`src/rtl/display_pkg.sv`:
```
// Shared display types: mode encoding, blank nibble and active-low gfedcba glyphs.
package display_pkg;

  typedef enum logic [1:0] {
    MODE_AB = 2'd0,
    MODE_C  = 2'd1,
    MODE_D  = 2'd2
  } mode_t;

  localparam logic [3:0] BLANK_NIBBLE = 4'hF;

  localparam logic [6:0] GLYPH_0     = 7'h40;
  localparam logic [6:0] GLYPH_1     = 7'h79;
  localparam logic [6:0] GLYPH_2     = 7'h24;
  localparam logic [6:0] GLYPH_3     = 7'h30;
  localparam logic [6:0] GLYPH_4     = 7'h19;
  localparam logic [6:0] GLYPH_5     = 7'h12;
  localparam logic [6:0] GLYPH_6     = 7'h02;
  localparam logic [6:0] GLYPH_7     = 7'h78;
  localparam logic [6:0] GLYPH_8     = 7'h00;
  localparam logic [6:0] GLYPH_9     = 7'h10;
  localparam logic [6:0] GLYPH_DASH  = 7'h3F;
  localparam logic [6:0] GLYPH_BLANK = 7'h7F;

  function automatic logic [6:0] glyph(input logic [3:0] nib);
    case (nib)
      4'h0:    glyph = GLYPH_0;
      4'h1:    glyph = GLYPH_1;
      4'h2:    glyph = GLYPH_2;
      4'h3:    glyph = GLYPH_3;
      4'h4:    glyph = GLYPH_4;
      4'h5:    glyph = GLYPH_5;
      4'h6:    glyph = GLYPH_6;
      4'h7:    glyph = GLYPH_7;
      4'h8:    glyph = GLYPH_8;
      4'h9:    glyph = GLYPH_9;
      4'hF:    glyph = GLYPH_BLANK;
      default: glyph = GLYPH_DASH;
    endcase
  endfunction

endpackage

```
`src/rtl/switch_debouncer.sv`:
```
// 2-flop synchronizer followed by a stable-count debouncer for one switch.
module switch_debouncer #(
  parameter int DEBOUNCE_CYCLES = 500000
) (
  input  logic clk,
  input  logic rst_n,
  input  logic sw_async,
  output logic sw_db
);

  localparam int CW = (DEBOUNCE_CYCLES > 1) ? $clog2(DEBOUNCE_CYCLES + 1) : 1;
  localparam logic [CW-1:0] CNT_LAST = CW'(DEBOUNCE_CYCLES - 1);

  logic [1:0]    sync;
  logic [CW-1:0] cnt;

  always_ff @(posedge clk or negedge rst_n) begin
    if (!rst_n) begin
      sync  <= '0;
      sw_db <= 1'b0;
      cnt   <= '0;
    end else begin
      sync <= {sync[0], sw_async};
      // any cycle agreeing with the accepted value restarts the stability window
      if (sync[1] == sw_db) begin
        cnt <= '0;
      end else if (cnt == CNT_LAST) begin
        sw_db <= sync[1];
        cnt   <= '0;
      end else begin
        cnt <= cnt + 1'b1;
      end
    end
  end

endmodule

```
`src/rtl/display_scan_controller.sv`:
```
// 8-digit multiplexed 7-segment scanner with debounced mode switches and
// frame-aligned snapshot of the digit sources.
module display_scan_controller
  import display_pkg::*;
#(
  parameter int SCAN_DIV        = 16384,
  parameter int BLANK_CYCLES    = 1024,
  parameter int DEBOUNCE_CYCLES = 500000
) (
  input  logic        clk,
  input  logic        rst_n,
  input  logic        sw_left,
  input  logic        sw_right,
  input  logic [15:0] digits_A,
  input  logic [15:0] digits_B,
  input  logic [15:0] digits_C,
  input  logic [15:0] digits_D,
  output logic [6:0]  segments,
  output logic [7:0]  anodes,
  output logic [1:0]  mode
);

  localparam int NUM_SW = 2;
  localparam int CW = (SCAN_DIV > 1) ? $clog2(SCAN_DIV) : 1;
  localparam logic [CW-1:0] CNT_LAST  = CW'(SCAN_DIV - 1);
  localparam logic [CW-1:0] CNT_BLANK = CW'(BLANK_CYCLES);

  typedef enum logic {S_BLANK, S_ON} scan_state_t;

  logic [NUM_SW-1:0] sw_async, sw_db;
  assign sw_async = {sw_right, sw_left};

  for (genvar i = 0; i < NUM_SW; i++) begin : g_sw
    switch_debouncer #(.DEBOUNCE_CYCLES(DEBOUNCE_CYCLES)) u_db (
      .clk      (clk),
      .rst_n    (rst_n),
      .sw_async (sw_async[i]),
      .sw_db    (sw_db[i])
    );
  end

  mode_t             mode_req, mode_q, mode_nxt;
  scan_state_t       state_q, state_nxt;
  logic [CW-1:0]     cnt_q, cnt_nxt;
  logic [2:0]        idx_q, idx_nxt;
  logic [3:0][15:0]  snap_q, snap_nxt;
  logic              load_pend;
  logic              frame_load;
  logic [15:0]       src;
  logic [3:0]        nib;
  logic [7:0]        anodes_nxt;
  logic [6:0]        segments_nxt;

  // right switch has priority, so MODE 3 can never be requested
  assign mode_req = sw_db[1] ? MODE_D : (sw_db[0] ? MODE_C : MODE_AB);
  assign mode     = mode_q;

  always_ff @(posedge clk or negedge rst_n) begin
    if (!rst_n) begin
      state_q   <= S_BLANK;
      cnt_q     <= '0;
      idx_q     <= '0;
      snap_q    <= '1;
      mode_q    <= MODE_AB;
      load_pend <= 1'b1;
      anodes    <= 8'hFF;
      segments  <= GLYPH_BLANK;
    end else begin
      state_q   <= state_nxt;
      cnt_q     <= cnt_nxt;
      idx_q     <= idx_nxt;
      snap_q    <= snap_nxt;
      mode_q    <= mode_nxt;
      load_pend <= 1'b0;
      anodes    <= anodes_nxt;
      segments  <= segments_nxt;
    end
  end

  // Outputs are decoded from next-state values so the registered pins line up
  // with the registered scan position.
  always_comb begin
    cnt_nxt      = cnt_q + 1'b1;
    idx_nxt      = idx_q;
    state_nxt    = state_q;
    snap_nxt     = snap_q;
    mode_nxt     = mode_q;
    src          = snap_q[0];
    nib          = BLANK_NIBBLE;
    anodes_nxt   = 8'hFF;
    segments_nxt = GLYPH_BLANK;

    if (cnt_q == CNT_LAST) begin
      cnt_nxt = '0;
      idx_nxt = idx_q + 3'd1;
    end

    frame_load = load_pend || (cnt_q == CNT_LAST && idx_q == 3'd7);
    if (frame_load) begin
      snap_nxt = {digits_D, digits_C, digits_B, digits_A};
      mode_nxt = mode_req;
    end

    case (state_q)
      S_BLANK: if (cnt_nxt == CNT_BLANK) state_nxt = S_ON;
      S_ON:    if (cnt_q == CNT_LAST)    state_nxt = S_BLANK;
      default: state_nxt = S_BLANK;
    endcase

    if (!idx_nxt[2]) begin
      case (mode_nxt)
        MODE_C:  src = snap_nxt[2];
        MODE_D:  src = snap_nxt[3];
        default: src = snap_nxt[0];
      endcase
      nib = src[{idx_nxt[1:0], 2'b00} +: 4];
    end else if (mode_nxt == MODE_AB) begin
      src = snap_nxt[1];
      nib = src[{idx_nxt[1:0], 2'b00} +: 4];
    end

    if (state_nxt == S_ON) begin
      segments_nxt = glyph(nib);
      if (nib != BLANK_NIBBLE) anodes_nxt = ~(8'd1 << idx_nxt);
    end
  end

endmodule

```
`config.mk`:
```
export PLATFORM = asap7
export DESIGN_NAME = display_scan_controller
export DESIGN_NICKNAME = d
export VERILOG_FILES = /design/src/rtl/display_pkg.sv /design/src/rtl/switch_debouncer.sv /design/src/rtl/display_scan_controller.sv
export SDC_FILE = /design/constraint.sdc
export NUM_CORES = 1
export LEC_CHECK = 0
export ABC_AREA = 0
export BUFFER_PORTS_ARGS = -buffer_cell BUFx2_ASAP7_75t_R
export CAP_MARGIN = 25
export CORE_ASPECT_RATIO = 0.5
export CORE_UTILIZATION = 35
export CORNER = TC
export DETAILED_ROUTE_END_ITERATION = 10
export MAX_ROUTING_LAYER = M5
export SLEW_MARGIN = 30
export SYNTH_ARGS = -nofsm -noshare
export SYNTH_HDL_FRONTEND = slang
export SYNTH_SLANG_ARGS = --single-unit
export TNS_END_PERCENT = 10
```
`constraint.sdc`:
```
# times in ps, capacitances in fF
create_clock -name clk -period 475 [get_ports clk]
set_input_delay 47.5 -clock clk [delete_from_list [all_inputs] [get_ports clk]]
set_output_delay 47.5 -clock clk [all_outputs]
set_load 1 [all_outputs]
```
# After elaboration in Yosys (flattened, before gate mapping)
# Memories as Yosys holds them, arrays and structs flattened.
# Cells that the tools add are included.
# Widths: inputs -> output; s select.
# word_totals
regBits	144
rom_bits	112
in_bits	68
output_inout_bits	17
word_cells	64
memories	1
# classes
add_sub_neg	4
n_eq_ne	10
shifts	3
n_mux	20
n_bitwise	4
n_reduce_logical	5
# mem_list
name	words	word_bits	rd	rd_ports_with_merged_regs	write_ports	line	text
(no name shown)	16	7	1	0	0	display_pkg.sv:26	case (nib)
# ops
op	count
$mux 19	4
$mux 64	1
$add 19x1->19 const B	2
$eq 19x19->1 const B	2
$pmux 16 s2	1
$shiftx 16x5->4	2
$mux 16	1
$mux 8	2
$add 14x1->14 const B	1
$eq 14x11->1 const B	1
$eq 14x14->1 const B	1
$mux 14	1
$mux 4	2
$not 8->8	1
$shl 1x3->8 const A	1
$mux 7	1
$mux 2	2
$ne 4x4->1 const B	1
$reduce_and 2->1	2
$add 3x1->3 const B	1
$eq 3x3->1 const B	1
$mux 1	3
$mux 3	1
$not 1->1	3
other kinds (7)	8

# Logic depth before layout (Yosys ltp)
# Gate-level depths: netlist (run 1).
# depth
depth_word	12
mapped_depth	14
ltp_nobuf	11

# By module
# Synthesis (run 1) repeated with hierarchy kept, for this count alone.
# unflattened
hier_cells	707
hier_area_um2	110.983
# by_module_without_submodules
mod	instances	cells_per_inst	area_each_um2	seq_area_each_um2
display_scan_controller	1	513	79.024	37.908
switch_debouncer (g_sw[1].u_db)	1	99	16.228	8.340
switch_debouncer (g_sw[0].u_db)	1	95	15.732	8.340

# Worst setup path before layout (run 1)
# Ideal clock, no wire load.
# synth_path
kind	register to register
startpoint	reg cnt_q[0]
endpoint	reg anodes[0]
setup_ps	26.0
arrival_ps	493.4
required_time_ps	449.0
slack_ps	-44.4
path_stages_with_launch	14
n_path_buf	3
period_less_slack_ps	519.4
cell_sequence	DFFASRHQNx1 OR5x1 BUFx3 OR3x1 BUFx6f OA33x2 BUFx2 NAND2x1 AO22x1 AO22x1 OA31x2 AND4x1 NOR3x1 NAND2x1
# synth_via
elab_chain_cells	12
elab_cells_between_ends	26
classes_between	1 x add/sub; 5 x eq/ne; 3 x shift; 13 x mux; 1 x bitwise; 3 x reduce/logical
# synth_lines
element	line	text
start, declared	display_scan_controller.sv:44	logic [CW-1:0] cnt_q, cnt_nxt;
start signal, assigned	display_scan_controller.sv:70	cnt_q <= cnt_nxt;
$eq 14x14->1	display_scan_controller.sv:93, display_scan_controller.sv:98, display_scan_controller.sv:106	
$logic_and 1x1->1	display_scan_controller.sv:98	frame_load = load_pend || (cnt_q == CNT_LAST && idx_q == 3'd7);
$logic_or 1x1->1	display_scan_controller.sv:98	
$mux 2	display_scan_controller.sv:99	if (frame_load) begin
$eq 2x2->1 / $eq 2x1->1 (equally long branches)	display_scan_controller.sv:111	case (mode_nxt)
$pmux 16 s2	display_scan_controller.sv:111	
$mux 16	display_scan_controller.sv:110	if (!idx_nxt[2]) begin
$shiftx 16x5->4	display_scan_controller.sv:116	nib = src[{idx_nxt[1:0], 2'b00} +: 4];
$mux 4	display_scan_controller.sv:110	
$ne 4x4->1	display_scan_controller.sv:124	if (nib != BLANK_NIBBLE) anodes_nxt = ~(8'd1 << idx_nxt);
$mux 8	display_scan_controller.sv:124	
$mux 8 *	display_scan_controller.sv:122	if (state_nxt == S_ON) begin
net anodes_nxt[0]	display_scan_controller.sv:51	logic [7:0] anodes_nxt;
end signal, assigned	display_scan_controller.sv:75	anodes <= anodes_nxt;
end, declared	display_scan_controller.sv:19	output logic [7:0] anodes,
# Mark *: on every way through the listed nets, which the timed path passes. The rest lies on a longest branch. The select of a mux whose other input is x is not followed.
# A chain may end at the register's enable or synchronous reset.

# Worst setup path in the final report (run 1)
# layout_path
startpoint	reg cnt_q[0]
endpoint	reg anodes[6]
# layout_via
elab_chain_cells	12
elab_cells_between_ends	26
classes_between	1 x add/sub; 5 x eq/ne; 3 x shift; 13 x mux; 1 x bitwise; 3 x reduce/logical
# layout_lines
element	line	text
$eq 14x14->1 *	display_scan_controller.sv:98	
$logic_and 1x1->1 *	display_scan_controller.sv:98	
$logic_or 1x1->1 *	display_scan_controller.sv:98	
$mux 2 *	display_scan_controller.sv:99	
net mode_nxt[1]	display_scan_controller.sv:42	mode_t mode_req, mode_q, mode_nxt;
$eq 2x2->1 / $eq 2x1->1 (equally long branches)	display_scan_controller.sv:111	
$pmux 16 s2	display_scan_controller.sv:111	
$mux 16	display_scan_controller.sv:110	
$shiftx 16x5->4	display_scan_controller.sv:116	
$mux 4 *	display_scan_controller.sv:110	
$ne 4x4->1 *	display_scan_controller.sv:124	
$mux 8 *	display_scan_controller.sv:124	
$mux 8 *	display_scan_controller.sv:122	
net anodes_nxt[6]	display_scan_controller.sv:51	
# Marked as above.

==> metrics.txt, run 1 <==
Synth cell types=40; storage element area=54.6 µm²; Area growth syn-to-layout=30.1%; Synth Warn #=1; Util after Layout=46.1%; Die H=14.8 µm; fillcell total=1629; core box area=325 µm²; Final Cell Area=150 µm²; Final Hold Fails=0; Die Wd=27.6 µm; crit path max fanout=7; peak supply drop=0.00332 V; top cell type's share of synthesized area=47.4%; boundary pin count=85; placed cell areas=136 µm²; Reg2Reg Depth=12; drt via density=6.86; wl on M2=993 µm; crit path from=cnt_q[0]; Tcrit/Tclk final=101%; RSZ-0062 raised after global routing=true; clock skew=5.82 ps; drt wl/cell=2.01 µm; port bufs=84; Primary FF master, synth=DFFASRHQNx1; Vias=8698; Max Clk Rate=2080 MHz; clk slew on worst S/H paths=13 ps; synthesized flop and latch total=144; GP Congestion=0.645; final setup vio count=11; Pre-antenna DRT Iters=4; Syn Std Cell Area=115 µm²; Min-Delay Path Depth=3; number of CTS-inserted buffers=17; leakage power=119 nW; Tightest Hold Check Type=in -> reg; share of layout cells above drive strength 1=42.1%; die area=410 µm²; CP endpoint=anodes[6]; worst hold start=digits_C[3]; failing checks=negative setup slack; htree depth=4; CP Class=reg -> reg; root buf cell=BUFx8; global route overflow=0; max-slew violations=0; Yosys top cell by area=DFFASRHQNx1; Tightest Pin Transition=107 ps; max-cap violation count=0; Global Route Usage Sum=9.90%; final worst path period need=480 ps; worst skew pair latency=79 ps; most frequent cells after synthesis=DFFASRHQNx1 (144), NAND2x1 (83), INVx1 (66); status=finished, violations left; worst r2r src=cnt_q[0]; Post-DP HPWL=1890 µm; main area contributors after synthesis=DFFASRHQNx1 (47%), NAND2x1 (6.3%), AND3x1 (3.7%); CTS Sinks=144; most common cell in the netlist=DFFASRHQNx1; area of the multi-input gates=53.8 µm²; M4 wire len=179 µm; pre-CTS worst setup slack=-17.3 ps; Rel. slew slack=66.7%; pwr/cell area=5700 nW/µm²; routed wl M3=1290 µm; remaining routing DRC violations=0; vias in the first global route=8131; syn avg cell area=0.150 µm²; CTS tree=done; register area share after synthesis=47.4%; Routed WL=2550 µm; CP endpoint kind=flip-flop; Final WS setup=-5.31 ps; flop2flop setup slack=-5 ps; FP Rows=47; startpoint class of the critical path=flip-flop; first-pass GRT wire length=4060 µm; Worst Path Required=544 ps; Inserted Diodes=0; Worst Path Arrival=549 ps; Gate Count Post-Synth=766; First DRT Iteration DRCs=233; CTS Buffer Depth=2; final net count=1206; hold_ws=9.20 ps; r2r endpoint=anodes[6]; largest net degree at the start of global routing=80; ys async rst share=100%; Routed Antenna Nets=0; Setup TNS=-25.2 ps; Initial Utilization=35.4%
## where the power goes
part / internal (mW) / switching (mW)
clock: 0.266 / 0.169
combinational: 0.0678 / 0.0642
sequential: 0.277 / 0.00927
## worst max-delay path, stage by stage, from the launching register on
cell	delay, ps
DFFASRHQNx1	59
OR5x1	61
OR3x2	55
OAI21x1	31
BUFx3	25
AO21x1	22
INVx1	15
OR4x1	34
OA211x2	36
OA22x2	34
AND4x1	25
OR3x1	37
OR3x1	32
## cell type report
cell class	instances	share of cell area (%)
tap	118	2.30
sequential	144	36.5
tie	145	4.24
clock buffer	19	3.82
clock inverter	12	0.682
timing repair buffer	258	14.6
multi-input combinational	505	36.0
inverter	67	1.98
## layer usage
layer	track usage, %	share of wire (%)	vias to the layer above
M7	-	0	-
M6	-	0	0
M5	2.27	3.3	0
M4	1.92	7.0	98
M3	15.4	51	450
M2	17.5	39	4879
M1	-	-	3271
## worst min path at each step
stage,end,slack (ps)
final,snap_q[35],9
after global routing,snap_q[39],6
after CTS,snap_q[49],5
after detailed placement,g_sw[0].u_db.sync[1],48
after global placement,g_sw[0].u_db.sync[1],48
after floorplan,anodes[0],21
## per-stage QoR
| step | cells | power [mW] |
|---|---|---|
| floorplan | 909 | 0.372 |
| global placement | 1161 | 0.409 |
| detailed placement | 1161 | 0.409 |
| CTS | 1258 | 0.855 |
| global route | 1268 | 0.878 |
| finish | 1268 | 0.854 |
## sequential cells by signal, summed over array words and instances, names as in the netlist
signal / flops
g_sw.u_db.sync: 4
idx_q: 3
cnt_q: 14
segments: 7
mode: 2
g_sw.u_db.cnt: 38
state_q: 1
anodes: 8
snap_q: 64
g_sw.u_db.sw_db: 2
load_pend: 1
## cells in the final DEF (no fill, tap or decap), types with 6 or more instances in the layout
| cell | instances |
|---|---|
| DFFASRHQNx1 | 144 |
| TIEHIx1 | 144 |
| BUFx2 | 144 |
| BUFx3 | 101 |
| NAND2x1 | 82 |
| INVx1 | 65 |
| AND3x1 | 48 |
| AO21x1 | 43 |
| AND2x2 | 41 |
| OA211x2 | 35 |
| OR3x1 | 34 |
| OA21x2 | 34 |
| OR2x2 | 25 |
| XOR2x2 | 20 |
| OA22x2 | 18 |
| NOR2x1 | 17 |
| BUFx16f | 16 |
| OAI21x1 | 14 |
| AO221x1 | 11 |
| OR4x1 | 10 |
| AO22x1 | 10 |
| AO32x1 | 9 |
| OR5x1 | 7 |
| AND4x1 | 7 |
| AOI221x1 | 6 |
| OA31x2 | 6 |
| INVx3 | 6 |
| BUFx6f | 6 |
## cells by family after synthesis
family                 Yosys count  share of synthesized area, %
AO/OA/AOI/OAI                  203                          21.5
XOR/XNOR                        22                          3.07
buffers and inverters          115                          5.90
flip-flops                     144                          47.4
other                            2                        0.0760
AND/OR/NAND/NOR                280                          22.0
## timing repair
| item | CTS | global route |
|---|---|---|
| hold buffers | 59 | 2 |
| endpoints found under the hold margin | 55 | 9 |
| setup buffers | 7 | 6 |
| setup endpoints to repair | 15 | 15 |
| gates resized for setup | 16 | 2 |
| pin swaps | 15 | 18 |
Power figures use the tool's default switching activity.
==> inputs of run 2 (changes only) <==
- TNS_END_PERCENT: 10 -> not set
==> metrics.txt, run 2 (synthesized netlist as in run 1, its figures left out) <==
Global Route Usage Sum=10.1%; Max Clk Rate=2080 MHz; Inserted Diodes=0; port bufs=84; wl on M2=1040 µm; startpoint class of the critical path=flip-flop; sw frac=27.6%; peak supply drop=0.00323 V; leakage power=125 nW; Area growth syn-to-layout=33.0%; Die Wd=27.6 µm; r2r endpoint=anodes[5]; worst skew pair latency=82 ps; drt wl/cell=2.02 µm; GP Congestion=0.618; Die H=14.8 µm; status=finished, violations left; CTS Sinks=144; clock share of power=52.3%; flop2flop setup slack=-7 ps; failing checks=negative setup slack; Routed WL=2600 µm; Regs by FF count=snap_q (64), g_sw.u_db.cnt (38), cnt_q (14); routed wl M3=1310 µm; hold_ws=7.63 ps; CTS tree=done; global route overflow=0; vias in the first global route=8073; Logic pwr share=15.5%; RSZ-0062 raised after global routing=true; Worst Path Arrival=551 ps; share of layout cells above drive strength 1=43.3%; CP endpoint kind=flip-flop; Reg2Reg Depth=12; htree depth=4; core box area=325 µm²; pwr/cell area=5820 nW/µm²; Initial Utilization=35.4%; max-cap violation count=0; number of CTS-inserted buffers=17; M4 wire len=166 µm; remaining routing DRC violations=0; first-pass GRT wire length=4120 µm; clk slew on worst S/H paths=13 ps; final setup vio count=12; Largest register FFs=64; CP Class=reg -> reg; Setup TNS=-52.5 ps; Tcrit/Tclk final=101%; First DRT Iteration DRCs=222; Tightest Pin Transition=106 ps; CP endpoint=anodes[5]; max-slew violations=0; Tightest Hold Check Type=in -> reg; commonest cells after routing, fill and taps aside=BUFx2 (145), DFFASRHQNx1 (144), TIEHIx1 (144), BUFx3 (104), NAND2x1 (81); Largest Register=snap_q; final net count=1224; Internal Power=645 µW; Net Sw Power=245 µW; commonest non-fill, non-tap cell in the layout=BUFx2; Worst Path Required=545 ps; clock skew=9.33 ps; Final WS setup=-6.55 ps; drt via density=6.80; crit path from=cnt_q[13]; largest net degree at the start of global routing=77; Final Hold Fails=0; worst r2r src=cnt_q[13]; Post-DP HPWL=1910 µm; root buf cell=BUFx8; die area=410 µm²; Vias=8757; boundary pin count=85; FP Rows=47; Pre-antenna DRT Iters=3; final worst path period need=482 ps; Rel. slew slack=66.9%; crit path max fanout=7; CTS Buffer Depth=2; Routed Antenna Nets=0; power share of the sequential group=32.2%
## run 2: changes by cell type in the layout (fill, tap and decap cells not counted), moves of 2 or more
cell,delta
AO22x1,-2
AO22x2,+2
BUFx10,+2
BUFx3,+3
BUFx6f,+15
BUFx8,+2
INVx3,-3
## run 2: what timing repair did
item,4_1_cts,5_1_grt
hold buffers,58,3
endpoints found under the hold margin,55,5
pin swaps,10,16
setup buffers,10,9
resized for setup,15,13
cloned,1,2
endpoints found under the setup margin,15,16
## run 2: power by group through the flow
| stage | sequential (mW) | combinational, mW | clock (mW) |
|---|---|---|---|
| after floorplan | 0.291 | 0.0820 | 0 |
| after global placement | 0.291 | 0.119 | 0 |
| after detailed placement | 0.291 | 0.120 | 0 |
| after CTS | 0.286 | 0.131 | 0.470 |
| after global routing | 0.287 | 0.144 | 0.483 |
| final | 0.286 | 0.138 | 0.466 |
## run 2: layer usage
metal | share of wire, % | GRT usage (%) | up-vias
M2 | 40 | 17.9 | 4929
M4 | 6.4 | 1.95 | 99
M3 | 50 | 15.7 | 421
M7 | 0 | - | -
M6 | 0 | - | 0
M1 | - | - | 3308
M5 | 3.2 | 2.31 | 0
## run 2: cell type report
| class | instances | area, µm² |
|---|---|---|
| multi-input combinational | 505 | 53.9 |
| sequential | 144 | 54.6 |
| tie | 145 | 6.34 |
| tap | 118 | 3.44 |
| timing repair buffer | 276 | 24.2 |
| fill | 1569 | 172 |
| clock buffer | 23 | 6.47 |
| clock inverter | 9 | 1.02 |
| inverter | 67 | 3.00 |
## run 2: worst min path at each step
stage / startpoint / endpoint / slack [ps] / cells past startpoint
finish: digits_B[3] / snap_q[19] / 8 / 3
global route: digits_A[11] / snap_q[11] / 6 / 3
CTS: digits_C[10] / snap_q[42] / 0.02 / 2
detailed placement: g_sw[0].u_db.sync[0] / g_sw[0].u_db.sync[1] / 49 / 1
global placement: g_sw[1].u_db.sync[0] / g_sw[1].u_db.sync[1] / 49 / 1
floorplan: rst_n / anodes[0] / 21 / 0
## run 2: through the flow
stage | utilization [%] | std cells | power [mW] | worst slack [ps] | instance area, µm²
after floorplan | - | 909 | 0.373 | -27.1 | 122
after global placement | 42.3 | 1170 | 0.410 | -20.8 | 137
after detailed placement | 42.3 | 1170 | 0.412 | -26.1 | 137
after CTS | 46.3 | 1271 | 0.887 | -7.20 | 151
after global routing | 47.1 | 1287 | 0.915 | -19.0 | 153
final | 47.1 | 1287 | 0.890 | -6.55 | 153
## run 2: critical path, stage by stage (launching register included)
cell and delay, ps:
DFFASRHQNx1 60, OR5x1 58, OR3x2 53, BUFx6f 29
BUFx12f 19, OA211x2 31, AO21x1 25, AO32x1 35
OR3x1 32, OA31x2 36, AND4x1 23, OR3x1 36
OR3x1 31
==> inputs of run 3 (changes only) <==
- CELL_PAD_IN_SITES_DETAIL_PLACEMENT: not set -> 1
- CELL_PAD_IN_SITES_GLOBAL_PLACEMENT: not set -> 2
- PLACE_DENSITY_LB_ADDON: not set -> 0.1
- SETUP_SLACK_MARGIN: not set -> 2.0
==> metrics.txt, run 3 (synthesized netlist as in run 1, its figures left out) <==
Global Route Usage Sum=11.2%; CP bufs+invs=1; port bufs=84; drt wl/cell=2.27 µm; worst r2r src=cnt_q[0]; FP Rows=47; vias in the first global route=8322; Tcrit/Tclk final=101%; Post-DP HPWL=2110 µm; final setup vio count=9; Max Clk Rate=2080 MHz; Area growth syn-to-layout=31.3%; final worst path period need=481 ps; worst skew pair latency=81 ps; Util after Layout=46.5%; Routed WL=2890 µm; clock skew=6.38 ps; Final Cell Area=151 µm²; Initial Utilization=35.4%; drt via density=6.94; Pre-antenna DRT Iters=4; first-pass GRT wire length=4500 µm; Largest register FFs=64; CP cell instances=OR5x1 -> OR3x2 -> OA21x2 -> BUFx6f -> AND3x1 -> OR4x1 -> OA211x2 -> OA22x2 -> AND4x1 -> OR3x1 -> OR3x1; Die Wd=27.6 µm; CTS Sinks=144; leakage power=120 nW; Worst Path Required=544 ps; commonest cells after routing, fill and taps aside=BUFx2 (146), DFFASRHQNx1 (144), TIEHIx1 (144), BUFx3 (94), NAND2x1 (82); clk slew on worst S/H paths=14 ps; CP top delay family=simple AND/OR/NAND/NOR gates; share of layout cells above drive strength 1=42.6%; max layer used=M5; Routed Antenna Nets=0; Tightest Hold Check Type=in -> reg; CP most frequent cell=OR3x1; routed wl M3=1410 µm; M4 wire len=150 µm; Largest Register=snap_q; Inserted Diodes=0; GP Congestion=0.648; Vias=8819; boundary pin count=85; Final Hold Fails=0; total chip power=877 µW; Min-Delay Path Depth=3; crit path max fanout=7; CP max stage delay=61 ps; worst hold start=digits_C[11]; flop2flop setup slack=-6 ps; r2r endpoint=anodes[5]; Endpoint, Worst Hold=snap_q[43]; die area=410 µm²; Final WS setup=-5.53 ps; Rel. slew slack=50.7%; Reg2Reg Depth=11; startpoint class of the critical path=flip-flop; CP endpoint kind=flip-flop; crit path from=cnt_q[0]; Worst Path Arrival=550 ps; hold_ws=6.63 ps; max-slew violations=0; First DRT Iteration DRCs=174; RSZ-0062 raised after global routing=true; Setup TNS=-30.6 ps; Regs by FF count=snap_q (64), g_sw.u_db.cnt (38), cnt_q (14); max-cap violation count=0; core box area=325 µm²; htree depth=4; status=finished, violations left; Die H=14.8 µm; global route overflow=0; remaining routing DRC violations=0; wl on M2=1250 µm; peak supply drop=0.00285 V; root buf cell=BUFx8; final net count=1208; pwr/cell area=5800 nW/µm²; slowest library cell on the worst path=DFFASRHQNx1; commonest non-fill, non-tap cell in the layout=BUFx2; failing checks=negative setup slack; Tightest Pin Transition=158 ps; CP Class=reg -> reg; CTS Buffer Depth=2; largest net degree at the start of global routing=53; CTS tree=done; number of CTS-inserted buffers=17; placed cell areas=136 µm²
[run 3: worst max-delay path by stage]
| stage | to | slack, ps | cells after the start |
|---|---|---|---|
| 4_1_cts | anodes[6] | -7 | 11 |
| 3_5_place_dp | anodes[3] | -18 | 12 |
| 5_1_grt | anodes[4] | -19 | 12 |
| 2_1_floorplan | anodes[0] | -27 | 13 |
| 6_report | anodes[5] | -6 | 11 |
| 3_3_place_gp | anodes[1] | -13 | 12 |
[run 3: per-stage QoR]
step	instances	setup WS, ps
after floorplan	909	-27.1
after global placement	1156	-13.5
after detailed placement	1156	-18.2
after CTS	1262	-7.50
after global routing	1271	-18.9
final	1271	-5.53
[run 3: routing by layer]
| layer | up-vias | track usage (%) |
|---|---|---|
| M4 | 84 | 2.36 |
| M7 | - | - |
| M5 | 0 | 2.13 |
| M3 | 357 | 16.7 |
| M1 | 3276 | - |
| M6 | 0 | - |
| M2 | 5102 | 21.1 |
[run 3: power breakdown]
group / switching (mW) / leakage (nW) / internal [mW] / total (mW)
Sequential: 0.00908 / 24.3 / 0.277 / 0.286
Combinational: 0.0675 / 84.7 / 0.0688 / 0.136
Clock: 0.190 / 10.6 / 0.265 / 0.455
[run 3: what timing repair did]
| item | in CTS | in global routing |
|---|---|---|
| pin swaps | 10 | 11 |
| endpoints found under the setup margin | 14 | 17 |
| resized for setup | 15 | 4 |
| endpoints found under the hold margin | 67 | 0 |
| hold buffers | 61 | 0 |
| setup buffers | 10 | 9 |
| gates cloned | 3 | 0 |
[run 3: worst register-to-register path, stage by stage (launching register included)]
cell and delay, ps:
DFFASRHQNx1 61, OR5x1 58, OR3x2 54, OA21x2 46, BUFx6f 27, AND3x1 21, OR4x1 38, OA211x2 37
OA22x2 34, AND4x1 26, OR3x1 38, OR3x1 32
[run 3: final cells by class]
class,instances,area [µm²]
Clock buffer,18,5.51
Inverter,67,2.99
Clock inverter,14,2.32
Timing Repair Buffer,260,22.0
Multi-Input combinational cell,505,53.9
Tie cell,145,6.34
Sequential cell,144,54.6
Fill cell,2102,174
Tap cell,118,3.44
